This run uses the ASAP7 PDK with modified .lib files. The gates' delay, capacitance and power values were changed, so the results differ from those of the original ASAP7. The other PDK files (.lef, .gds, wire RC) are unchanged.

--- config.mk ---
export PLATFORM = asap7
export DESIGN_NAME = dma_xfer_splitter
export DESIGN_NICKNAME = d
export VERILOG_FILES = /design/src/rtl/dma_xfer_splitter.sv
export SDC_FILE = /design/constraint.sdc
export NUM_CORES = 1
export LEC_CHECK = 0
export ABC_AREA = 1
export ABC_CLOCK_PERIOD_IN_PS = 840
export BUFFER_PORTS_ARGS = -buffer_cell BUFx2_ASAP7_75t_R
export CORE_ASPECT_RATIO = 1.25
export CORE_MARGIN = 3
export CORE_UTILIZATION = 55
export CORNER = WC
export CTS_CLUSTER_SIZE = 28
export DETAILED_ROUTE_END_ITERATION = 8
export PLACE_DENSITY_LB_ADDON = 0.1
export SYNTH_ARGS = -nofsm -noshare
export SYNTH_HDL_FRONTEND = slang
export SYNTH_SLANG_ARGS = --single-unit
export WC_NLDM_LIB_FILES = /design/modified/asap7sc7p5t_AO_RVT_SS_nldm_211120.lib /design/modified/asap7sc7p5t_INVBUF_RVT_SS_nldm_220122.lib /design/modified/asap7sc7p5t_OA_RVT_SS_nldm_211120.lib /design/modified/asap7sc7p5t_SIMPLE_RVT_SS_nldm_211120.lib /design/modified/asap7sc7p5t_SEQ_RVT_SS_nldm_220123.lib
--- constraint.sdc ---
# times in ps, capacitances in fF
create_clock -name clk -period 840 [get_ports clk]
set_input_delay 84 -clock clk [delete_from_list [all_inputs] [get_ports clk]]
set_output_delay 84 -clock clk [all_outputs]
set_load 2 [all_outputs]
--- src/rtl/dma_xfer_splitter.sv ---
// Purpose : split one (src, dst, len) DMA command into sub-commands that never exceed
//           MAX_CHUNK_BYTES and never cross a BOUNDARY_BYTES line on the host-side address.
// Latency : new_cmd -> busy next cycle, first sub_valid one cycle later; one bubble between
//           sub-commands; last handshake -> done_pulse next cycle -> idle the cycle after.
// Backpressure: sub_* are held stable while sub_valid is high and sub_ready is low; commands
//           arriving while busy are dropped and flagged through err_overrun.
//
// Ports:
//   clk, reset, sclr          clock, synchronous active-high reset and software clear
//   new_cmd, cmd_src/dst/len  one-cycle command strobe with its start addresses and length
//   busy                      command in progress (CALC/ISSUE/DONE)
//   sub_valid/sub_ready       sub-command handshake; sub_src/dst/len/last carry the payload
//   done_pulse                one-cycle completion strobe
//   chunk_count               sub-commands accepted since reset/sclr (wraps)
//   err_unaligned, err_overrun sticky error flags

module dma_xfer_splitter #(
    parameter int    SRC_ADDR_WIDTH    = 48,
    parameter int    DST_ADDR_WIDTH    = 48,
    parameter int    XFER_LENGTH_WIDTH = 40,
    parameter int    BYTE_WIDTH        = 6,
    parameter int    MAX_CHUNK_BYTES   = 4096,
    parameter int    BOUNDARY_BYTES    = 4096,
    parameter string DMA_DIR           = "H2F"
) (
    input  logic                         clk,
    input  logic                         reset,
    input  logic                         sclr,
    input  logic                         new_cmd,
    input  logic [SRC_ADDR_WIDTH-1:0]    cmd_src,
    input  logic [DST_ADDR_WIDTH-1:0]    cmd_dst,
    input  logic [XFER_LENGTH_WIDTH-1:0] cmd_len,
    output logic                         busy,
    output logic                         sub_valid,
    input  logic                         sub_ready,
    output logic [SRC_ADDR_WIDTH-1:0]    sub_src,
    output logic [DST_ADDR_WIDTH-1:0]    sub_dst,
    output logic [XFER_LENGTH_WIDTH-1:0] sub_len,
    output logic                         sub_last,
    output logic                         done_pulse,
    output logic [31:0]                  chunk_count,
    output logic                         err_unaligned,
    output logic                         err_overrun
);

    localparam int BND_LOG = $clog2(BOUNDARY_BYTES);
    // The host side of the transfer is the one whose address must respect page lines.
    localparam bit HOST_IS_DST = (DMA_DIR == "F2H");
    localparam logic [XFER_LENGTH_WIDTH-1:0] MAX_LEN = XFER_LENGTH_WIDTH'(MAX_CHUNK_BYTES);
    localparam logic [XFER_LENGTH_WIDTH-1:0] BND_LEN = XFER_LENGTH_WIDTH'(BOUNDARY_BYTES);

    typedef enum logic [1:0] {
        S_IDLE,
        S_CALC,
        S_ISSUE,
        S_DONE
    } state_t;

    state_t state;
    state_t state_nxt;

    // Working registers: next sub-command start addresses and bytes still to issue.
    logic [SRC_ADDR_WIDTH-1:0]    src_r;
    logic [DST_ADDR_WIDTH-1:0]    dst_r;
    logic [XFER_LENGTH_WIDTH-1:0] rem_r;

    logic [BND_LOG-1:0]           host_off;
    logic [XFER_LENGTH_WIDTH-1:0] room;
    logic [XFER_LENGTH_WIDTH-1:0] chunk;
    logic [XFER_LENGTH_WIDTH-1:0] rem_after;
    logic                         cmd_unaligned;
    logic                         handshake;

    assign busy       = (state != S_IDLE);
    assign sub_valid  = (state == S_ISSUE);
    assign done_pulse = (state == S_DONE);
    assign handshake  = sub_valid && sub_ready;

    assign cmd_unaligned = (|cmd_src[BYTE_WIDTH-1:0]) ||
                           (|cmd_dst[BYTE_WIDTH-1:0]) ||
                           (|cmd_len[BYTE_WIDTH-1:0]);

    // Only the offset within the current page matters for the boundary limit.
    assign host_off = HOST_IS_DST ? dst_r[BND_LOG-1:0] : src_r[BND_LOG-1:0];
    assign room     = BND_LEN - XFER_LENGTH_WIDTH'(host_off);

    // chunk = min(remaining, MAX_CHUNK_BYTES, bytes left in the host page)
    always_comb begin
        chunk = rem_r;
        if (chunk > MAX_LEN) begin
            chunk = MAX_LEN;
        end
        if (chunk > room) begin
            chunk = room;
        end
    end

    // sub_len never exceeds rem_r, so this cannot underflow.
    assign rem_after = rem_r - sub_len;

    // Next-state logic
    always_comb begin
        state_nxt = state;
        case (state)
            S_IDLE: begin
                if (new_cmd) begin
                    if (cmd_len == '0) begin
                        state_nxt = S_DONE;
                    end else if (cmd_unaligned) begin
                        state_nxt = S_IDLE;
                    end else begin
                        state_nxt = S_CALC;
                    end
                end
            end
            S_CALC: begin
                state_nxt = S_ISSUE;
            end
            S_ISSUE: begin
                if (handshake) begin
                    state_nxt = (rem_after == '0) ? S_DONE : S_CALC;
                end
            end
            S_DONE: begin
                state_nxt = S_IDLE;
            end
            default: begin
                state_nxt = S_IDLE;
            end
        endcase
    end

    // State register and datapath. sclr behaves exactly like reset and also wins over new_cmd.
    always_ff @(posedge clk) begin
        if (reset || sclr) begin
            state         <= S_IDLE;
            src_r         <= '0;
            dst_r         <= '0;
            rem_r         <= '0;
            sub_src       <= '0;
            sub_dst       <= '0;
            sub_len       <= '0;
            sub_last      <= 1'b0;
            chunk_count   <= '0;
            err_unaligned <= 1'b0;
            err_overrun   <= 1'b0;
        end else begin
            state <= state_nxt;

            case (state)
                S_IDLE: begin
                    if (new_cmd) begin
                        src_r <= cmd_src;
                        dst_r <= cmd_dst;
                        rem_r <= cmd_len;
                        // A zero-length command completes without touching the flags.
                        if ((cmd_len != '0) && cmd_unaligned) begin
                            err_unaligned <= 1'b1;
                        end
                    end
                end
                S_CALC: begin
                    sub_src  <= src_r;
                    sub_dst  <= dst_r;
                    sub_len  <= chunk;
                    sub_last <= (chunk == rem_r);
                end
                S_ISSUE: begin
                    if (handshake) begin
                        src_r       <= src_r + SRC_ADDR_WIDTH'(sub_len);
                        dst_r       <= dst_r + DST_ADDR_WIDTH'(sub_len);
                        rem_r       <= rem_after;
                        chunk_count <= chunk_count + 32'd1;
                    end
                end
                default: begin
                end
            endcase

            if (new_cmd && (state != S_IDLE)) begin
                err_overrun <= 1'b1;
            end
        end
    end

endmodule

--- asap7_excerpts/config.mk ---
# Excerpt of asap7/config.mk
# The design's config.mk overrides what is set with ?=.
export DONT_USE_CELLS          = *x1p*_ASAP7* *xp*_ASAP7*
export DONT_USE_CELLS          += SDF* ICG*
export IO_PLACER_H             ?= M4
export IO_PLACER_V             ?= M5
export PLACE_DENSITY ?= 0.60
export MIN_ROUTING_LAYER       ?= M2
export MIN_CLK_ROUTING_LAYER   ?= M4
export MAX_ROUTING_LAYER       ?= M7
--- asap7_excerpts/tech.lef ---
# Excerpt of asap7/lef/asap7_tech_1x_201209.lef
LAYER M1
  TYPE ROUTING ;
  DIRECTION VERTICAL ;
  PITCH 0.036 ;
  WIDTH 0.018 ;
END M1
LAYER M2
  TYPE ROUTING ;
  DIRECTION HORIZONTAL ;
  WIDTH 0.018 ;
  PITCH 0.045 0.036 ;
END M2
LAYER M3
  TYPE ROUTING ;
  DIRECTION VERTICAL ;
  PITCH 0.036 ;
  WIDTH 0.018 ;
END M3
LAYER M4
  TYPE ROUTING ;
  DIRECTION HORIZONTAL ;
  PITCH 0.048 ;
  WIDTH 0.024 ;
END M4
LAYER M5
  TYPE ROUTING ;
  DIRECTION VERTICAL ;
  PITCH 0.048 ;
  WIDTH 0.024 ;
END M5
LAYER M6
  TYPE ROUTING ;
  DIRECTION HORIZONTAL ;
  PITCH 0.064 ;
  WIDTH 0.032 ;
END M6
LAYER M7
  TYPE ROUTING ;
  DIRECTION VERTICAL ;
  PITCH 0.064 ;
  WIDTH 0.032 ;
  TYPE ROUTING ;
  DIRECTION VERTICAL ;
END M7
# Excerpt of asap7/lef/asap7sc7p5t_28_R_1x_220121a.lef
SITE asap7sc7p5t
  CLASS CORE ;
  SIZE 0.054 BY 0.270 ;
END asap7sc7p5t
--- asap7_excerpts/setRC.tcl ---
# Excerpt of asap7/setRC.tcl
# kohm/um and fF/um, for estimates until the routed wires are extracted.
set_layer_rc -layer M2 -resistance 4.62311E-02 -capacitance 1.84542E-01
set_layer_rc -layer M3 -resistance 3.63251E-02 -capacitance 1.53955E-01
set_layer_rc -layer M4 -resistance 2.03083E-02 -capacitance 1.89434E-01
set_layer_rc -layer M5 -resistance 1.93005E-02 -capacitance 1.71593E-01
set_layer_rc -layer M6 -resistance 1.18619E-02 -capacitance 1.76146E-01
set_layer_rc -layer M7 -resistance 1.25311E-02 -capacitance 1.47030E-01
set_wire_rc -signal -resistance 3.23151E-02 -capacitance 1.73323E-01
set_wire_rc -clock -resistance 5.13971E-02 -capacitance 1.44549E-01
--- asap7_excerpts/modified/cells.lib ---
/* modified .lib: these are not the original PDK's values */
/* An excerpt, not the whole library; the values are the modified ones that the flow read. Cells:
   for some kinds of gate, the type with the most total area after synthesis of the first run. Some
   cells of the worst setup path after synthesis of the first run are included. Delay tables are
   given for some arcs of that path, cut to the rows and columns near its slews and loads. Of an
   arc's conditions, only those that set its delay on the path are kept. Further tables are
   examples, with their first few index points only. Units and nominal conditions, the same in each
   file, are given once. Everything else is left out. */
/* /design/modified/asap7sc7p5t_AO_RVT_SS_nldm_211120.lib (modified) */
library (asap7sc7p5t_AO_RVT_SS_nldm_211120) {
  delay_model : table_lookup;
  capacitive_load_unit (1,ff);
  leakage_power_unit : "1pW";
  time_unit : "1ps";
  voltage_unit : "1V";
  nom_voltage : 0.63;
  lu_table_template (delay_template_7x7_x1) {
    variable_1 : input_net_transition;
    variable_2 : total_output_net_capacitance;
  }
  power_lut_template (power_template_7x7_x1) {
    variable_1 : input_transition_time;
    variable_2 : total_output_net_capacitance;
  }
  cell (AO21x1_ASAP7_75t_R) {
    area : 0.08748;
    leakage_power () {
      value : 1069.03;
    }
    pin (Y) {
      direction : output;
      function : "(A1 * A2) + (B)";
      internal_power () {
        related_pin : "B";
        when : "(!A1 * !A2)";
        rise_power (power_template_7x7_x1) {
          index_1 ("5, 10, 20");
          index_2 ("0.72, 1.44");
          values ( \
            "0.0718336, 0.0741901", \
            "0.0697529, 0.0722005", \
            "0.0659271, 0.0680928" \
          );
        }
      }
    }
    pin (A1) {
      direction : input;
      capacitance : 0.360154;
    }
    pin (A2) {
      direction : input;
      capacitance : 0.369776;
    }
    pin (B) {
      direction : input;
      capacitance : 0.370399;
    }
  }
  cell (AO31x2_ASAP7_75t_R) {
    area : 0.23328;
    pin (Y) {
      direction : output;
      function : "(A1 * A2 * A3) + (B)";
      timing () {
        related_pin : "A3";
        timing_sense : positive_unate;
        timing_type : combinational;
        cell_rise (delay_template_7x7_x1) {
          index_1 ("10, 20, 40");
          index_2 ("1.44, 2.88");
          values ( \
            "18.4839, 21.8426", \
            "19.7141, 23.0578", \
            "21.8309, 25.1986" \
          );
        }
      }
    }
    pin (A1) {
      direction : input;
      capacitance : 0.717395;
    }
    pin (A2) {
      direction : input;
      capacitance : 0.666548;
    }
    pin (A3) {
      direction : input;
      capacitance : 0.660017;
    }
    pin (B) {
      direction : input;
      capacitance : 0.601454;
    }
  }
}
/* /design/modified/asap7sc7p5t_INVBUF_RVT_SS_nldm_220122.lib (modified) */
library (asap7sc7p5t_INVBUF_RVT_SS_nldm_211120) {
  lu_table_template (delay_template_7x7_x1) {
    variable_1 : input_net_transition;
    variable_2 : total_output_net_capacitance;
  }
  cell (BUFx2_ASAP7_75t_R) {
    area : 0.0729;
    leakage_power () {
      value : 2319.66;
    }
    pin (Y) {
      direction : output;
      function : "A";
      timing () {
        related_pin : "A";
        timing_sense : positive_unate;
        timing_type : combinational;
        cell_rise (delay_template_7x7_x1) {
          index_1 ("5, 10, 20");
          index_2 ("1.44, 2.88, 5.76");
          values ( \
            "19.7698, 24.0609, 31.886", \
            "21.3064, 25.6167, 33.3613", \
            "24.2166, 28.488, 36.3203" \
          );
        }
      }
    }
    pin (A) {
      direction : input;
      capacitance : 0.440655;
    }
  }
  cell (INVx1_ASAP7_75t_R) {
    area : 0.04374;
    leakage_power () {
      value : 678.872;
    }
    pin (Y) {
      direction : output;
      function : "!A";
      timing () {
        related_pin : "A";
        timing_sense : negative_unate;
        timing_type : combinational;
        cell_rise (delay_template_7x7_x1) {
          index_1 ("5, 10, 20, 40, 80");
          index_2 ("0.72, 1.44, 2.88, 5.76");
          values ( \
            "10.4328, 15.3545, 25.0726, 44.4301", \
            "12.2908, 17.2464, 26.9757, 46.3056", \
            "15.9705, 21.0302, 30.7814, 50.0886", \
            "21.1761, 28.1675, 38.7511, 58.1141", \
            "28.0664, 37.8016, 52.4202, 74.0654" \
          );
        }
      }
    }
    pin (A) {
      direction : input;
      capacitance : 0.590341;
    }
  }
}
/* /design/modified/asap7sc7p5t_OA_RVT_SS_nldm_211120.lib (modified) */
library (asap7sc7p5t_OA_RVT_SS_nldm_211120) {
  lu_table_template (delay_template_7x7_x1) {
    variable_1 : input_net_transition;
    variable_2 : total_output_net_capacitance;
  }
  power_lut_template (power_template_7x7_x1) {
    variable_1 : input_transition_time;
    variable_2 : total_output_net_capacitance;
  }
  cell (OA21x2_ASAP7_75t_R) {
    area : 0.10206;
    leakage_power () {
      value : 1771.93;
    }
    pin (Y) {
      direction : output;
      function : "(A1 * B) + (A2 * B)";
      timing () {
        related_pin : "A1";
        timing_sense : positive_unate;
        timing_type : combinational;
        cell_rise (delay_template_7x7_x1) {
          index_1 ("5, 10");
          index_2 ("1.44, 2.88, 5.76");
          values ( \
            "33.217, 39.5994, 50.7393", \
            "34.9012, 41.2925, 52.4359" \
          );
        }
      }
      internal_power () {
        related_pin : "B";
        when : "(!A1 * A2)";
        rise_power (power_template_7x7_x1) {
          index_1 ("5, 10");
          index_2 ("1.44, 2.88");
          values ( \
            "0.0908516, 0.0948427", \
            "0.0895805, 0.0934309" \
          );
        }
      }
    }
    pin (A1) {
      direction : input;
      capacitance : 0.482225;
    }
    pin (A2) {
      direction : input;
      capacitance : 0.510349;
    }
    pin (B) {
      direction : input;
      capacitance : 0.499712;
    }
  }
}
/* /design/modified/asap7sc7p5t_SIMPLE_RVT_SS_nldm_211120.lib (modified) */
library (asap7sc7p5t_SIMPLE_RVT_SS_nldm_211120) {
  lu_table_template (delay_template_7x7_x1) {
    variable_1 : input_net_transition;
    variable_2 : total_output_net_capacitance;
  }
  cell (AND2x2_ASAP7_75t_R) {
    area : 0.08748;
    pin (Y) {
      direction : output;
      function : "(A * B)";
      timing () {
        related_pin : "B";
        timing_sense : positive_unate;
        timing_type : combinational;
        cell_rise (delay_template_7x7_x1) {
          index_1 ("5, 10, 20");
          index_2 ("1.44, 2.88, 5.76");
          values ( \
            "22.1177, 26.6083, 34.5181", \
            "23.4173, 27.9062, 35.7906", \
            "25.9613, 30.4378, 38.3498" \
          );
        }
      }
    }
    pin (A) {
      direction : input;
      capacitance : 0.389322;
    }
    pin (B) {
      direction : input;
      capacitance : 0.426638;
    }
  }
  cell (AND3x1_ASAP7_75t_R) {
    area : 0.08748;
    leakage_power () {
      value : 1583.19;
    }
    pin (Y) {
      direction : output;
      function : "(A * B * C)";
    }
    pin (A) {
      direction : input;
      capacitance : 0.477341;
    }
    pin (B) {
      direction : input;
      capacitance : 0.444686;
    }
    pin (C) {
      direction : input;
      capacitance : 0.443998;
    }
  }
  cell (FAx1_ASAP7_75t_R) {
    area : 0.20412;
    pin (CON) {
      direction : output;
      function : "(!A * !B) + (!A * !CI) + (!B * !CI)";
      timing () {
        related_pin : "CI";
        timing_sense : negative_unate;
        timing_type : combinational;
        when : "(!A * B)";
        cell_rise (delay_template_7x7_x1) {
          index_1 ("20, 40");
          index_2 ("0.72, 1.44");
          values ( \
            "20.8084, 26.9988", \
            "24.8034, 30.9013" \
          );
        }
      }
    }
    pin (SN) {
      direction : output;
      function : "(A * B * !CI) + (A * !B * CI) + (!A * B * CI) + (!A * !B * !CI)";
    }
    pin (A) {
      direction : input;
      capacitance : 1.69823;
    }
    pin (B) {
      direction : input;
      capacitance : 1.85817;
    }
    pin (CI) {
      direction : input;
      capacitance : 1.41006;
    }
  }
  cell (MAJx2_ASAP7_75t_R) {
    area : 0.13122;
    leakage_power () {
      value : 2744.46;
    }
    pin (Y) {
      direction : output;
      function : "(A * B) + (A * C) + (B * C)";
    }
    pin (A) {
      direction : input;
      capacitance : 0.561439;
    }
    pin (B) {
      direction : input;
      capacitance : 1.05669;
    }
    pin (C) {
      direction : input;
      capacitance : 0.891447;
    }
  }
  cell (NAND2x1_ASAP7_75t_R) {
    area : 0.08748;
    leakage_power () {
      value : 1509.45;
    }
    pin (Y) {
      direction : output;
      function : "(!A) + (!B)";
      timing () {
        related_pin : "B";
        timing_sense : negative_unate;
        timing_type : combinational;
        cell_fall (delay_template_7x7_x1) {
          index_1 ("5, 10, 20, 40");
          index_2 ("0.72, 1.44");
          values ( \
            "8.32466, 11.3114", \
            "9.84023, 12.8024", \
            "12.5601, 15.9355", \
            "16.2124, 20.8476" \
          );
        }
      }
    }
    pin (A) {
      direction : input;
      capacitance : 0.739919;
    }
    pin (B) {
      direction : input;
      capacitance : 0.739555;
    }
  }
  cell (NOR2x1_ASAP7_75t_R) {
    area : 0.08748;
    leakage_power () {
      value : 1514.83;
    }
    pin (Y) {
      direction : output;
      function : "(!A * !B)";
      timing () {
        related_pin : "B";
        timing_sense : negative_unate;
        timing_type : combinational;
        cell_rise (delay_template_7x7_x1) {
          index_1 ("5, 10");
          index_2 ("0.72, 1.44");
          values ( \
            "10.3606, 14.3941", \
            "11.4713, 15.5229" \
          );
        }
      }
    }
    pin (A) {
      direction : input;
      capacitance : 0.73336;
    }
    pin (B) {
      direction : input;
      capacitance : 0.74541;
    }
  }
  cell (OR3x1_ASAP7_75t_R) {
    area : 0.08748;
    leakage_power () {
      value : 973.409;
    }
    pin (Y) {
      direction : output;
      function : "(A) + (B) + (C)";
      timing () {
        related_pin : "A";
        timing_sense : positive_unate;
        timing_type : combinational;
        cell_rise (delay_template_7x7_x1) {
          index_1 ("5, 10, 20");
          index_2 ("0.72, 1.44");
          values ( \
            "20.0208, 25.0928", \
            "21.8358, 26.9328", \
            "25.4555, 30.5254" \
          );
        }
      }
    }
    pin (A) {
      direction : input;
      capacitance : 0.499753;
    }
    pin (B) {
      direction : input;
      capacitance : 0.464922;
    }
    pin (C) {
      direction : input;
      capacitance : 0.465396;
    }
  }
  cell (TIELOx1_ASAP7_75t_R) {
    area : 0.04374;
    leakage_power () {
      value : 1.75182;
    }
    pin (L) {
      direction : output;
      function : "0";
    }
  }
  cell (XOR2x2_ASAP7_75t_R) {
    area : 0.16038;
    leakage_power () {
      value : 4081.5;
    }
    pin (Y) {
      direction : output;
      function : "(A * !B) + (!A * B)";
      timing () {
        related_pin : "A";
        timing_sense : positive_unate;
        timing_type : combinational;
        when : "!B";
        cell_rise (delay_template_7x7_x1) {
          index_1 ("5, 10");
          index_2 ("1.44, 2.88");
          values ( \
            "31.4247, 37.2331", \
            "32.8103, 38.6063" \
          );
        }
      }
    }
    pin (A) {
      direction : input;
      capacitance : 0.593078;
    }
    pin (B) {
      direction : input;
      capacitance : 0.630809;
    }
  }
}
/* /design/modified/asap7sc7p5t_SEQ_RVT_SS_nldm_220123.lib (modified) */
library (asap7sc7p5t_SEQ_RVT_SS_nldm_220123) {
  lu_table_template (delay_template_7x7) {
    variable_1 : input_net_transition;
    variable_2 : total_output_net_capacitance;
  }
  power_lut_template (passive_power_template_7x1) {
    variable_1 : input_transition_time;
  }
  cell (DFFHQNx1_ASAP7_75t_R) {
    area : 0.2916;
    leakage_power () {
      value : 2329.7;
    }
    pin (QN) {
      direction : output;
      function : "IQN";
      timing () {
        related_pin : "CLK";
        timing_sense : non_unate;
        timing_type : rising_edge;
        cell_fall (delay_template_7x7) {
          index_1 ("5, 10");
          index_2 ("0.72, 1.44, 2.88, 5.76");
          values ( \
            "51.018, 57.1661, 66.8438, 80.9331", \
            "52.3596, 58.5045, 68.1918, 82.285" \
          );
        }
      }
    }
    pin (CLK) {
      direction : input;
      capacitance : 0.460037;
      internal_power () {
        when : "(!D * !QN)";
        fall_power (passive_power_template_7x1) {
          index_1 ("5, 10, 20");
          values ( \
            "0.397146, 0.395295, 0.39169" \
          );
        }
      }
    }
    pin (D) {
      direction : input;
      capacitance : 0.540468;
    }
    ff (IQN,IQNN) {
      clocked_on : "CLK";
      next_state : "!D";
    }
  }
}
The following results are with the modified .lib, not the original.
Cells and area after synthesis of the first run, for the excerpt's cell types.
Instances and area: DFFHQNx1 (number 282, area 82.231 sq um); OA21x2 (number 280, area 28.577 sq um); AO21x1 (number 286, area 25.019 sq um); BUFx2 (number 246, area 17.933 sq um); INVx1 (number 375, area 16.402 sq um); NOR2x1 (number 184, area 16.096 sq um); NAND2x1 (number 182, area 15.921 sq um); AND3x1 (number 105, area 9.185 sq um); AND2x2 (number 94, area 8.223 sq um); XOR2x2 (number 45, area 7.217 sq um); OR3x1 (number 30, area 2.624 sq um); AO31x2 (number 4, area 0.933 sq um); MAJx2 (number 7, area 0.919 sq um); FAx1 (number 3, area 0.612 sq um); TIELOx1 (number 1, area 0.044 sq um); types not in the excerpt (34) (number 585, area 74.052 sq um); total (number 2709, area 305.990 sq um).

Cell delays on the worst setup path before layout of the first run. OpenSTA, ideal clock, no wires.

Path kind: register to register. Clock arrival at the launching flip-flop: 0.0 ps.

Arc by arc: DFFHQNx1 (pins CLK to QN, edge in and out rise to fall, input transition 0.0 ps, load 1.86 fF, arc delay 58.6 ps); INVx1 (pins A to Y, edge in and out fall to rise, input transition 32.8 ps, load 3.42 fF, arc delay 39.5 ps); NOR2x1 (pins B to Y, edge in and out rise to fall, input transition 57.6 ps, load 2.14 fF, arc delay 29.4 ps); FAx1 (pins CI to CON, edge in and out fall to rise, input transition 30.1 ps, load 1.30 fF, arc delay 27.8 ps); INVx1 (pins A to Y, edge in and out rise to fall, input transition 49.3 ps, load 1.27 fF, arc delay 25.3 ps); AO21x1 (pins B to Y, edge in and out fall to fall, input transition 26.2 ps, load 1.42 fF, arc delay 23.7 ps); AOI21x1 (pins A2 to Y, edge in and out fall to rise, input transition 12.8 ps, load 3.00 fF, arc delay 18.3 ps); AOI21x1 (pins A2 to Y, edge in and out rise to fall, input transition 30.8 ps, load 1.70 fF, arc delay 12.6 ps); INVx1 (pins A to Y, edge in and out fall to rise, input transition 15.3 ps, load 2.47 fF, arc delay 26.2 ps); AOI21x1 (pins A2 to Y, edge in and out rise to fall, input transition 41.2 ps, load 1.70 fF, arc delay 13.9 ps); INVx1 (pins A to Y, edge in and out fall to rise, input transition 16.3 ps, load 1.70 fF, arc delay 21.4 ps); AOI21x1 (pins A2 to Y, edge in and out rise to fall, input transition 30.4 ps, load 3.36 fF, arc delay 17.0 ps); INVx1 (pins A to Y, edge in and out fall to rise, input transition 23.5 ps, load 0.74 fF, arc delay 17.0 ps); NAND2x1 (pins B to Y, edge in and out rise to fall, input transition 19.2 ps, load 0.97 fF, arc delay 13.5 ps); AOI21x1 (pins A2 to Y, edge in and out fall to rise, input transition 18.0 ps, load 0.74 fF, arc delay 10.7 ps); NAND2x1 (pins B to Y, edge in and out rise to fall, input transition 13.4 ps, load 0.57 fF, arc delay 10.1 ps); AOI211x1 (pins B to Y, edge in and out fall to rise, input transition 11.0 ps, load 0.43 fF, arc delay 10.4 ps); AND2x2 (pins B to Y, edge in and out rise to rise, input transition 14.0 ps, load 0.66 fF, arc delay 22.0 ps); AO31x2 (pins A3 to Y, edge in and out rise to rise, input transition 10.5 ps, load 0.62 fF, arc delay 16.6 ps); AOI21x1 (pins A2 to Y, edge in and out rise to fall, input transition 8.8 ps, load 0.74 fF, arc delay 6.9 ps); NOR2x1 (pins B to Y, edge in and out fall to rise, input transition 9.6 ps, load 0.54 fF, arc delay 10.4 ps).

Arrival: 431.5 ps. Data required time: 818.8 ps. Setup slack: 387.3 ps.

The following results are with the modified .lib, not the original.
==> metrics list, run 1 <==
* Result of the run: finished, final reports clean
* Worst slew margin relative to its limit: 12.5%
* Vias in the first global route: 21.3k
- After synthesis, flip-flops and latches occupy between 20% and 30% of the total area.
* Data required, critical path: around 760 ps
- Detailed-routed wire length on M3: 4040 um
* Final net count: ~3k
- Slowest CP cell: DFFHQNx1
- Detailed-routing iteration count for the pre-antenna-repair pass: 4
- Synthesized flop and latch total: roughly 280
* Setup repair after global routing missed its margin: false
- Most frequent cells in the layout: 372 x INVx1, 287 x BUFx2, 286 x AO21x1
- FP Rows: between 90 and 100
- Category of the critical setup timing path: flip-flop to output port
- The number of cells on the worst reg-to-reg path is 10.
* Placed cell count: just under 3k
* Reg2reg setup slack: approximately 170 ps
- Overall via count from detail_route: 23.6k
- For this design the ratio of total power to cell area is roughly 2100 mW/mm2.
- From synthesis to final layout, the design area changed by 5.13%.
- Hold Violations, Final: 0
- Along the worst hold path, the cell count comes to 3.
- Routed wl M4: between 1000 and 1500 um
- After detailed routing, the average wire length per cell comes to approximately 2.8 um.
- A synthesized cell averages about 0.11 um2.
- Counting the buffers created by CTS gives 20.
* Slew of the pin with the lowest slew margin: about 280 ps
- The largest single stage delay on the critical path is 123 ps.
* Effective utilization at floorplan: between 50 and 60%
- The cell family contributing the most delay on the critical path is buffers and inverters.
- Once layout is complete, the utilization of the core stands at 58.9%.
- Clock-pin slew on the worst setup and hold paths: 19 ps
- Post-synthesis adder-cell area fraction: 0.500%
- Bufs on Longest Clock Path: 3
* Top-level port count: roughly 320
- The worst setup path is launched from a flip-flop.
* GRT Util Overall: a little over a tenth
- Entering global routing, the biggest net connects approximately 120 pins.
- Placeable core region: 546 um2
* Post-route design area: roughly 320 um2
- The path class of the tightest hold or removal check is input pin to flip-flop.
* Synth async-reset ratio: 0%
* Clock Sink Count: about 280
* Final global-route overflow total: 0
- HPWL reported at the end of detailed placement: around 6400 um
- After detailed routing, the total wire length is ~8400 um.
- Number of warnings printed during yosys synthesis: 1
- Diode count: 0
* Total design power: just under 700 uW
- Avg Vias per Cell: around 7.9
- Resized cells post-CTS: 0
- Cells with a size suffix above 1 make up 31.1% of the layout.
* Buffering stage count on the worst path with inverters included: 4
- Clock latency at the later pin of the worst-skew pair: around 100 ps
* Wire length of the first global-routing pass: 12300 um
* Launch instance of the worst min-delay path: cmd_src[2]
- The worst register-to-register path ends at src_r[29]$_SDFFE_PP0P_.
- TritonCTS built the clock tree.
- Summing the areas of all compound-gate instances in the mapped netlist gives 32.1% of the synthesized area.
- The synthesized design devotes to its leading area cell type between 20% and 30% of total area.
* Number of instances in the synthesized netlist: between 2k and 3k
- STA classifies the critical path endpoint as an output port.
- Across the routed clock network, the largest skew measured is 10.4 ps.
- The routed design could run at a clock period as short as 748 ps.
* Sum Neg Setup Slack: 0 ps
- The cell that appears most often on the critical path is INVx4.
- Quantity of I/O buffers inserted on ports: ~290
- After detailed placement, the total cell area comes to 313 um2.
- Worst setup path startpoint: state[1]$_SDFFE_PP0P_
* Reported max-cap violation count: 0
- Along the worst path, the maximum fanout reaches between 80 and 90.
- For this block, wires on M2 add up to 2910 um.
- After the flow finishes, the layout carries non-filler instances totaling 2978.
- Routability congestion estimate: ~0.59
- Clock root buffer master: BUFx8
- For this run, the leading register cell type out of synthesis is DFFHQNx1.
- The worst register-to-register path begins at state[1]$_SDFFE_PP0P_.
* Die Footprint: just under 900 um2
- Finish-stage setup viols: 0
* Area fraction in and, or, nand and nor cells after synthesis: approximately a quarter
- Summed over all cells, the static leakage comes to 3.93 uW.
- The largest total area in the synthesized netlist belongs to DFFHQNx1.
* Post-synthesis instance area: ~310 um2
- Most common library cell in the layout ignoring fill and taps: INVx1
- CTS Hold Bufs: 0
* Width of the die: around 27 um
* Cell chain of the critical path: INVx4, NAND2x1, BUFx6f, INVx4, BUFx2
- At the worst endpoint, the arrival time is 664 ps.
- End point of the worst hold path: src_r[2]$_SDFFE_PP0P_
- Max H-tree Level: 1
- The final critical path takes up about nine tenths of the cycle.
* Final number of max-transition violations: 0
- Max Fclk: 1340 MHz
- The number of setup buffers added after CTS is 0.
- From bottom edge to top edge, the die measures roughly 32 um.
- Yosys attributes the largest share of cell area to DFFHQNx1 27%, OA21x2 9.3%, AO21x1 8.2%.
- After detailed routing, the number of remaining DRC violations is 0.
* Distinct cells, synth: between 40 and 50
- Remaining number of nets flagged by the antenna check after routing: 0
* Largest voltage drop on the vdd net: 0.00202 V
* Filler cell count in the final layout: slightly above 3k
- After Yosys synthesis, XOR and XNOR cells account for under 10% of the synthesized area.
* Number of design-rule violations left by the first detailed-router iteration: between 400 and 500
* Combinational family with the most area after synthesis: compound AO/OA/AOI/OAI gates
* Stages on worst setup path: 5
[final cells by class]
class	count	area [um2]	area share (%)
Sequential cell	282	82.2	25.6
Tie cell	27	1.18	0.367
Clock buffer	27	7.52	2.34
Multi-Input combinational cell	1745	184	57.1
Timing Repair Buffer	303	22.7	7.07
Inverter	393	17.6	5.48
Tap cell	192	5.60	1.74
Clock inverter	9	1.02	0.317
[routing by layer]
metal	global-route usage [%]	share of wire, %	up-vias
M7	0	0	-
M6	0	0	0
M5	3.21	5.1	2
M4	3.55	12	236
M3	22.6	48	1439
M2	23.3	35	12918
M1	-	-	9034
[registers in the layout, summed over array words and instances (netlist names)]
register / flops
sub_len: 13
sub_last: 1
sub_dst: 48
chunk_count: 32
sub_src: 48
err_overrun: 1
dst_r: 48
state: 2
src_r: 48
rem_r: 40
err_unaligned: 1
[cell usage after synthesis (45+ instances only)]
cell type	instances
NOR2x1	184
AND3x1	105
NAND2x1	182
INVx1	375
OA21x2	280
AO32x1	78
BUFx2	246
AOI21x1	144
AND2x2	94
AO21x1	286
XOR2x2	45
DFFHQNx1	282
[report_power, final]
| group | internal [uW] | total (uW) | switching (uW) |
|---|---|---|---|
| Sequential | 283 | 289 | 5.90 |
| Combinational | 44.2 | 114 | 66.7 |
| Clock | 152 | 277 | 125 |
| Total | 479 | 680 | 198 |
[worst register-to-register path: cells and delay by family (launching register included)]
kind,cells,stage delay (ps)
flip-flops,1,115
buffers and inverters,3,209
AND/OR/NAND/NOR,4,194
AO/OA/AOI/OAI,3,137
[per-stage QoR]
step	hold slack [ps]	setup slack, ps
after global placement	50.8	192
after CTS	10.7	104
after detailed placement	50.9	183
after global routing	8.05	71.9
after floorplan	49.2	387
final	15.1	91.6
[worst max path at each step]
stage | end
after global placement | src_r[19]$_SDFFE_PP0P_
after CTS | sub_valid
final | sub_valid
after detailed placement | src_r[19]$_SDFFE_PP0P_
after global routing | sub_valid
after floorplan | state[1]$_SDFFE_PP0P_
[logic make-up (layout without fill, tap and decap cells)]
group / after synthesis / in the layout
other: 1 / 27
DFF: 282 / 282
adders and majority gates: 10 / 10
and+or+nand+nor: 751 / 751
AOI/OAI and AO/OA: 921 / 921
xor gates and xnor gates: 63 / 63
buffers and inverters: 681 / 732
Power figures use the tool's default switching activity.
==> run 2: changes to the inputs <==
--- a/config.mk
+++ b/config.mk
@@ -15,6 +15,7 @@
 export CTS_CLUSTER_SIZE = 28
 export DETAILED_ROUTE_END_ITERATION = 8
 export PLACE_DENSITY_LB_ADDON = 0.1
+export REMOVE_ABC_BUFFERS = 1
 export SYNTH_ARGS = -nofsm -noshare
 export SYNTH_HDL_FRONTEND = slang
 export SYNTH_SLANG_ARGS = --single-unit
==> constraint.sdc (replaced) <==
# times in ps, capacitances in fF
create_clock -name clk -period 840 [get_ports clk]
set_input_delay 84 -clock clk [delete_from_list [all_inputs] [get_ports clk]]
set_output_delay 84 -clock clk [all_outputs]
set_load 5 [all_outputs]
The following results are with the modified .lib, not the original.
==> run 2 against run 1 <==
Effect of this change:
- the flow now finishes with violations (slew limit)
- clock skew down 0.38 ps
- flip-flop and latch count unchanged
- total power down 0.17%
- clock-buffer cell count up 3
- fmax up 26%
- via count down 0.37%
- critical path depth unchanged
- sequential power about the same
- global-route usage down 0.26 points
- worst setup slack better by 150 ps
- critical path type unchanged
- critical endpoint unchanged
- largest cell class unchanged
- largest power group unchanged
==> metrics list, run 2 (same netlist as run 1, synthesis figures left out) <==
* Reg2reg setup slack: about 250 ps
* R2R Path End: src_r[17]$_SDFFE_PP0P_
- The floorplan has between 90 and 100 rows.
- Placeable core region: between 500 and 600 um2
- RR Startpoint: state[1]$_SDFFE_PP0P_
- Hold Violations, Final: 0
* Clock buffer count from CTS: 20
- After detailed placement, the total cell area comes to 313 um2.
- Derived from the worst setup path, the maximum achievable clock frequency is around 1700 MHz.
* Hold Path Stages: 3
- Critical-path maximum fanout: between 60 and 70
* End point of the worst hold path: src_r[2]$_SDFFE_PP0P_
- Effective utilization at floorplan: 56.1%
- STA classifies the critical path startpoint as a flip-flop.
- Clock latency on the worst-skew pair, taken at its later pin, is around 100 ps.
- Final global-route overflow total: 0
* Top-level port count: approximately 320
* WL M2: 2810 um
* Finish-stage setup viols: 0
- Setup repair after global routing left no endpoint under its margin.
- The count of final max-slew check failures came to 10.
- Between clock sinks in the finished design, the worst skew comes to 10.0 ps.
- Worst slew margin relative to its limit: -0.452%
- In the routed design, unresolved DRC markers number 0.
- After detailed placement, the design holds a cell count of 2946.
* Most common library cell in the layout ignoring fill and taps: INVx1
* Final standard cell count with taps included and fillers excluded: 2980
- Entering global routing, the biggest net connects 109 pins.
- Reported max-cap violation count: 0
- Routed wl M4: approximately 1000 um
- The number of cells on the worst reg-to-reg path is 9.
- Most frequent cells in the layout: 372 x INVx1, 287 x BUFx2, 286 x AO21x1
* CTS Hold Bufs: 0
* Detailed-routed wire length on M3: between 3000 and 4000 um
* Final net count: around 2.9k
* Average wire per cell in the routed design: ~2.7 um
- Clock root buffer master: BUFx8
* Data required, critical path: ~760 ps
- Min Hold Slack: 12.7 ps
- Path class of the lowest-slack min-delay path: input pin to flip-flop
- The final reports fail on slew limit.
* Time the worst path needs with I/O delays and setup: around 590 ps
* Die H: between 30 and 40 um
* Quantity of I/O buffers inserted on ports: 287
* Largest voltage drop on the vdd net: roughly 0.0021 V
- CTS tree: built
- Routed signal wires occupy layers up through M5.
- In the final layout, the share of cells above drive strength 1 is 31.2%.
* Clock Sink Count: roughly 280
* Detailed-routing iteration count for the pre-antenna-repair pass: 5
- Category of the critical setup timing path: flip-flop to output port
- Measured along the x axis, the die boundary spans 27.1 um.
- Setup Fix Bufs, Post-CTS: 0
- Wires add up to around 8100 um.
* Static leakage power: between 3 and 4 uW
* Wire length of the first global-routing pass: roughly 12000 um
* HPWL reported at the end of detailed placement: around 6200 um
* Clock-pin slew on the worst setup and hold paths: around 18 ps
- Across every metal layer, demand over resource in global routing totals a little over a tenth.
- At the worst endpoint, the arrival time is 510 ps.
- Power density over the cells: ~2100 mW/mm2
- After clock tree synthesis, the repair step resized 0 gates.
* Max H-tree Level: 1
* Routability congestion estimate: around 0.6
* Result of the run: complete, but fails checks
- The detail route stage leaves a number of antenna-violating nets equal to 0.
- Compared with the post-synthesis result, the final layout area differs by 5.08%.
- The repair_antennas step left the layout with diodes totalling 0.
- Die Footprint: 877 um2
- Number of design-rule violations left by the first detailed-router iteration: around 370
- Post-route design area: approximately 320 um2
* Overall via count from detail_route: around 24k
- Kind of end point of the critical path: output port
- In the routed layout, each cell is associated on average with a via count of about 7.9.
* Vias in the first global route: ~22k
* Bufs on Longest Clock Path: 3
- The startpoint identified for the worst hold timing path is cmd_src[2].
* Slew of the pin with the lowest slew margin: around 320 ps
* Fraction of the cycle the final worst path needs: a little over two thirds
==> run 2: worst max path at each step <==
| stage | startpoint | endpoint |
|---|---|---|
| final | state[1]$_SDFFE_PP0P_ | sub_valid |
| after global routing | state[1]$_SDFFE_PP0P_ | src_r[17]$_SDFFE_PP0P_ |
| after CTS | state[1]$_SDFFE_PP0P_ | sub_valid |
| after detailed placement | state[1]$_SDFFE_PP0P_ | src_r[17]$_SDFFE_PP0P_ |
| after global placement | state[1]$_SDFFE_PP0P_ | src_r[19]$_SDFFE_PP0P_ |
| after floorplan | reset | src_r[29]$_SDFFE_PP0P_ |
==> run 2: final cells by class <==
| cell class | count | area (um2) |
|---|---|---|
| Fill cell | 3132 | 224 |
| Multi-Input combinational cell | 1745 | 184 |
| Sequential cell | 282 | 82.2 |
| Timing Repair Buffer | 307 | 22.9 |
| Inverter | 393 | 17.6 |
| Clock buffer | 30 | 7.87 |
| Tap cell | 192 | 5.60 |
| Tie cell | 27 | 1.18 |
| Clock inverter | 4 | 0.350 |
==> run 2: per-layer routing <==
layer,GRT usage (%),vias to the layer above
M7,0,-
M6,0,0
M4,3.66,229
M3,22.4,1390
M1,-,9040
M2,22.4,12883
M5,2.94,0
==> run 2: where the power goes <==
part	leakage, uW	switching, uW	total, uW	internal, uW
clock network	0.213	119	275	155
registers	0.534	5.76	289	283
logic	3.19	67.9	115	44.2
==> run 2: stage by stage <==
stage               worst slack [ps]  TNS, ps  power, uW  utilization (%)
finish                           246        0        679             58.9
global route                     219        0        696             58.9
CTS                              234        0        680             58.9
detailed placement               244        0        411             57.4
global placement                 253        0        409             57.4
floorplan                       -667  -129086        384                -
==> run 2: worst max-delay path, stage by stage (launching register included) <==
cell and delay [ps]:
DFFHQNx1 124, INVx4 27, NAND2x1 29, BUFx3 60, INVx4 76, BUFx2 69
==> run 3: changes to the inputs <==
--- a/config.mk
+++ b/config.mk
@@ -6,11 +6,11 @@
 export NUM_CORES = 1
 export LEC_CHECK = 0
 export ABC_AREA = 1
-export ABC_CLOCK_PERIOD_IN_PS = 840
+export ABC_CLOCK_PERIOD_IN_PS = 480
 export BUFFER_PORTS_ARGS = -buffer_cell BUFx2_ASAP7_75t_R
 export CORE_ASPECT_RATIO = 1.25
 export CORE_MARGIN = 3
-export CORE_UTILIZATION = 55
+export CORE_UTILIZATION = 54
 export CORNER = WC
 export CTS_CLUSTER_SIZE = 28
 export DETAILED_ROUTE_END_ITERATION = 8
==> constraint.sdc (replaced) <==
# times in ps, capacitances in fF
create_clock -name clk -period 480 [get_ports clk]
set_input_delay 48 -clock clk [delete_from_list [all_inputs] [get_ports clk]]
set_output_delay 48 -clock clk [all_outputs]
set_load 5 [all_outputs]
The following results are with the modified .lib, not the original.
==> run 3 against run 2 <==
Effect of this change:
- the flow now finishes without violations
- combinational power up 87%
- critical path depth is 1 higher
- via count grew 2.0%
- largest cell class unchanged
- clock skew grew 0.48 ps
==> metrics list, run 3 (same netlist as run 1, synthesis figures left out) <==
- Sequential power share: roughly 44%
- Counting the fill cells in the layout gives around 3.2k.
* Max Fclk: roughly 2100 MHz
* Placeable core region: 556 um2
- For this design the static power due to leakage is approximately 4.2 uW.
- Once layout is complete, the cells apart from fillers number slightly above 3k.
* Path class of the lowest-slack min-delay path: input pin to flip-flop
- Effective utilization at floorplan: a little under three fifths
* Min Hold Slack: about 6.4 ps
* Worst setup path startpoint: state[1]$_SDFFE_PP0P_
- In this run the worst path has a maximum fanout of 83.
- The clock network accounts for 37.5% of the total power.
- TritonCTS built the clock tree.
- Syn-to-layout area delta: 8.21%
- For this block, wires on M2 add up to 2870 um.
* Clock latency at the later pin of the worst-skew pair: 99 ps
* Clock root buffer master: BUFx8
- Setup violations remaining at the end of the flow were counted as 0.
- The worst setup path is of the flip-flop to output port kind.
- Slowest CP cell: DFFHQNx1
- Most frequent cells in the layout: 370 x INVx1, 336 x BUFx2, 286 x AO21x1
- Most common library cell in the layout ignoring fill and taps: INVx1
* Worst slew margin relative to its limit: 31.8%
- Clock buffer count from CTS: 19
- Die Footprint: just under 900 um2
- The number of setup buffers added after CTS is 0.
- Final number of max-transition violations: 0
* Result of the run: finished, final reports clean
- The repair_antennas step left the layout with diodes totalling 0.
- The clock passes through at most 3 buffers.
- In this run, the combinational gates consume a little under a fifth of the power.
* Overall via count from detail_route: around 24k
- GRT Util Overall: 10.7%
- The detailed router finished its first iteration with 420 violations.
- For the finished layout, the period the worst path requires is about 470 ps.
- Kind of end point of the critical path: output port
* Detailed-routed wire length on M3: ~4100 um
- Reported max-cap violation count: 0
* HPWL reported at the end of detailed placement: roughly 6500 um
- From bottom edge to top edge, the die measures 32.6 um.
- At the end of routability-driven placement, the weighted congestion stood at 0.589.
- FP Rows: 97
- Capture point of the critical path: sub_valid
- Detailed routing placed a total of 982 um of wire on M4.
- Hold Path Stages: 5
- Hold Violations, Final: 0
- At the worst endpoint, the required time is ~430 ps.
- Once placement finished, the instance area stood at between 300 and 400 um2.
- For this run, design rule violations remaining after detail routing come to 0.
* Clock Sink Count: roughly 280
* Reg2reg setup slack: around 19 ps
- Including well taps, the total number of placed cells is roughly 3k.
* Switching share of total power: between 20 and 30%
* Wire length after detailed routing: 8320 um
- For this run, the detailed router's first-pass iteration total came to 4.
* Max H-tree Level: 1
- The via count of the first global-routing pass is 21.9k.
- R2r worst-path depth: 16
- Cell internal power was estimated by the tool at about 800 uW.
- In this run the power spent charging and discharging nets is between 300 and 400 uW.
- Final global-route overflow total: 0
- The post-route netlist has around a third of its cells at a drive strength greater than 1.
- Cell chain of the critical path: INVx4, NAND2x1, BUFx16f, INVx13, BUFx6f, BUFx2
- Maximum clock skew at final layout: about 11 ps
- Once detail routing completed, the nets flagged for antenna violations numbered 0.
- Quantity of I/O buffers inserted on ports: ~290
* R2R Path End: state[1]$_SDFFE_PP0P_
- The worst setup path is launched from a flip-flop.
- The first global-routing pass estimated approximately 12000 um of wire.
- Avg Vias per Cell: slightly below 8
- Final net count: roughly 3k
* Post-route design area: ~330 um2
- Top-level port count: approximately 320
- Data on the critical path arrives at its endpoint at between 400 and 500 ps.
- The largest single stage delay on the critical path is around 69 ps.
* Largest voltage drop on the vdd net: around 0.0036 V
- Fraction of the cycle the final worst path needs: between 90% and 100%
- Clock-pin slew on the worst setup and hold paths: 18 ps
- Setup repair after global routing missed its margin: false
- Slew of the pin with the lowest slew margin: 218 ps
- Power density over the cells: 3470 mW/mm2
- The startpoint identified for the worst register-to-register timing path is sub_len[4]$_SDFFE_PP0P_.
- Average wire per cell in the routed design: 2.69 um
- Entering global routing, the biggest net connects 85 pins.
- The die is approximately 27 um wide.
## run 3: cell types whose count changed in the layout (fill, tap and decap cells not counted), moves of 2 or more
cell,change
BUFx3,+58
BUFx2,+49
BUFx6f,+7
DFFHQNx1,-4
DFFHQNx2,+4
INVx2,+4
AOI21x1,+2
BUFx12f,-2
INVx1,-2
INVx4,-2
## run 3: final cells by class
cell class                      instances  area [um2]  share of cell area [%]
Inverter                              393        17.8                    5.37
Timing Repair Buffer                  423        33.0                    9.98
Clock buffer                           26        6.66                    2.01
Multi-Input combinational cell       1747         184                    55.6
Tie cell                               27        1.18                   0.357
Sequential cell                       282        82.3                    24.9
Tap cell                              194        5.66                    1.71
Clock inverter                          4       0.496                   0.150
## run 3: how the worst min path moves through the flow
stage	startpoint	endpoint
2_1_floorplan	sub_dst[2]$_SDFFE_PP0P_	sub_dst[2]$_SDFFE_PP0P_
4_1_cts	cmd_dst[46]	dst_r[46]$_SDFFE_PP0P_
3_5_place_dp	sub_dst[2]$_SDFFE_PP0P_	sub_dst[2]$_SDFFE_PP0P_
3_3_place_gp	sub_dst[2]$_SDFFE_PP0P_	sub_dst[2]$_SDFFE_PP0P_
6_report	cmd_dst[46]	dst_r[46]$_SDFFE_PP0P_
5_1_grt	cmd_src[23]	src_r[23]$_SDFFE_PP0P_
## run 3: timing repair
action                                  4_1_cts  5_1_grt
hold endpoints to repair                     55        0
pin swaps                                     0        0
gates resized for setup                       5       11
gates cloned                                  0        2
hold buffers                                 49        0
endpoints found under the setup margin        1       14
## run 3: per-stage QoR
step                power [uW]  util (%)  setup WS (ps)  setup TNS [ps]
global placement           721      57.5           15.7               0
CTS                       1150      59.5          0.246               0
floorplan                  671         -          -1022         -227166
finish                    1150      59.6           13.0               0
detailed placement         723      57.5           7.81               0
global route              1180      59.6          0.734               0
## run 3: power by group through the flow
stage                     registers [uW]  clock network, uW  logic [uW]
after CTS                            504                435         212
after global routing                 504                450         225
after floorplan                      517                  0         153
after global placement               517                  0         204
after detailed placement             517                  0         205
final                                504                430         215
## run 3: metal layers
metal | up-vias | global-route usage [%] | part of all wire (%)
M2 | 13170 | 22.7 | 35
M5 | 0 | 2.58 | 4.0
M4 | 194 | 3.80 | 12
M1 | 9274 | - | -
M7 | - | 0 | 0
M6 | 0 | 0 | 0
M3 | 1383 | 22.6 | 50
## run 3: critical path: cells and delay by family, from the launching register on
kind | cells | cell delay (ps)
buffers and inverters | 5 | 179
flip-flops | 1 | 69
AND/OR/NAND/NOR | 1 | 31
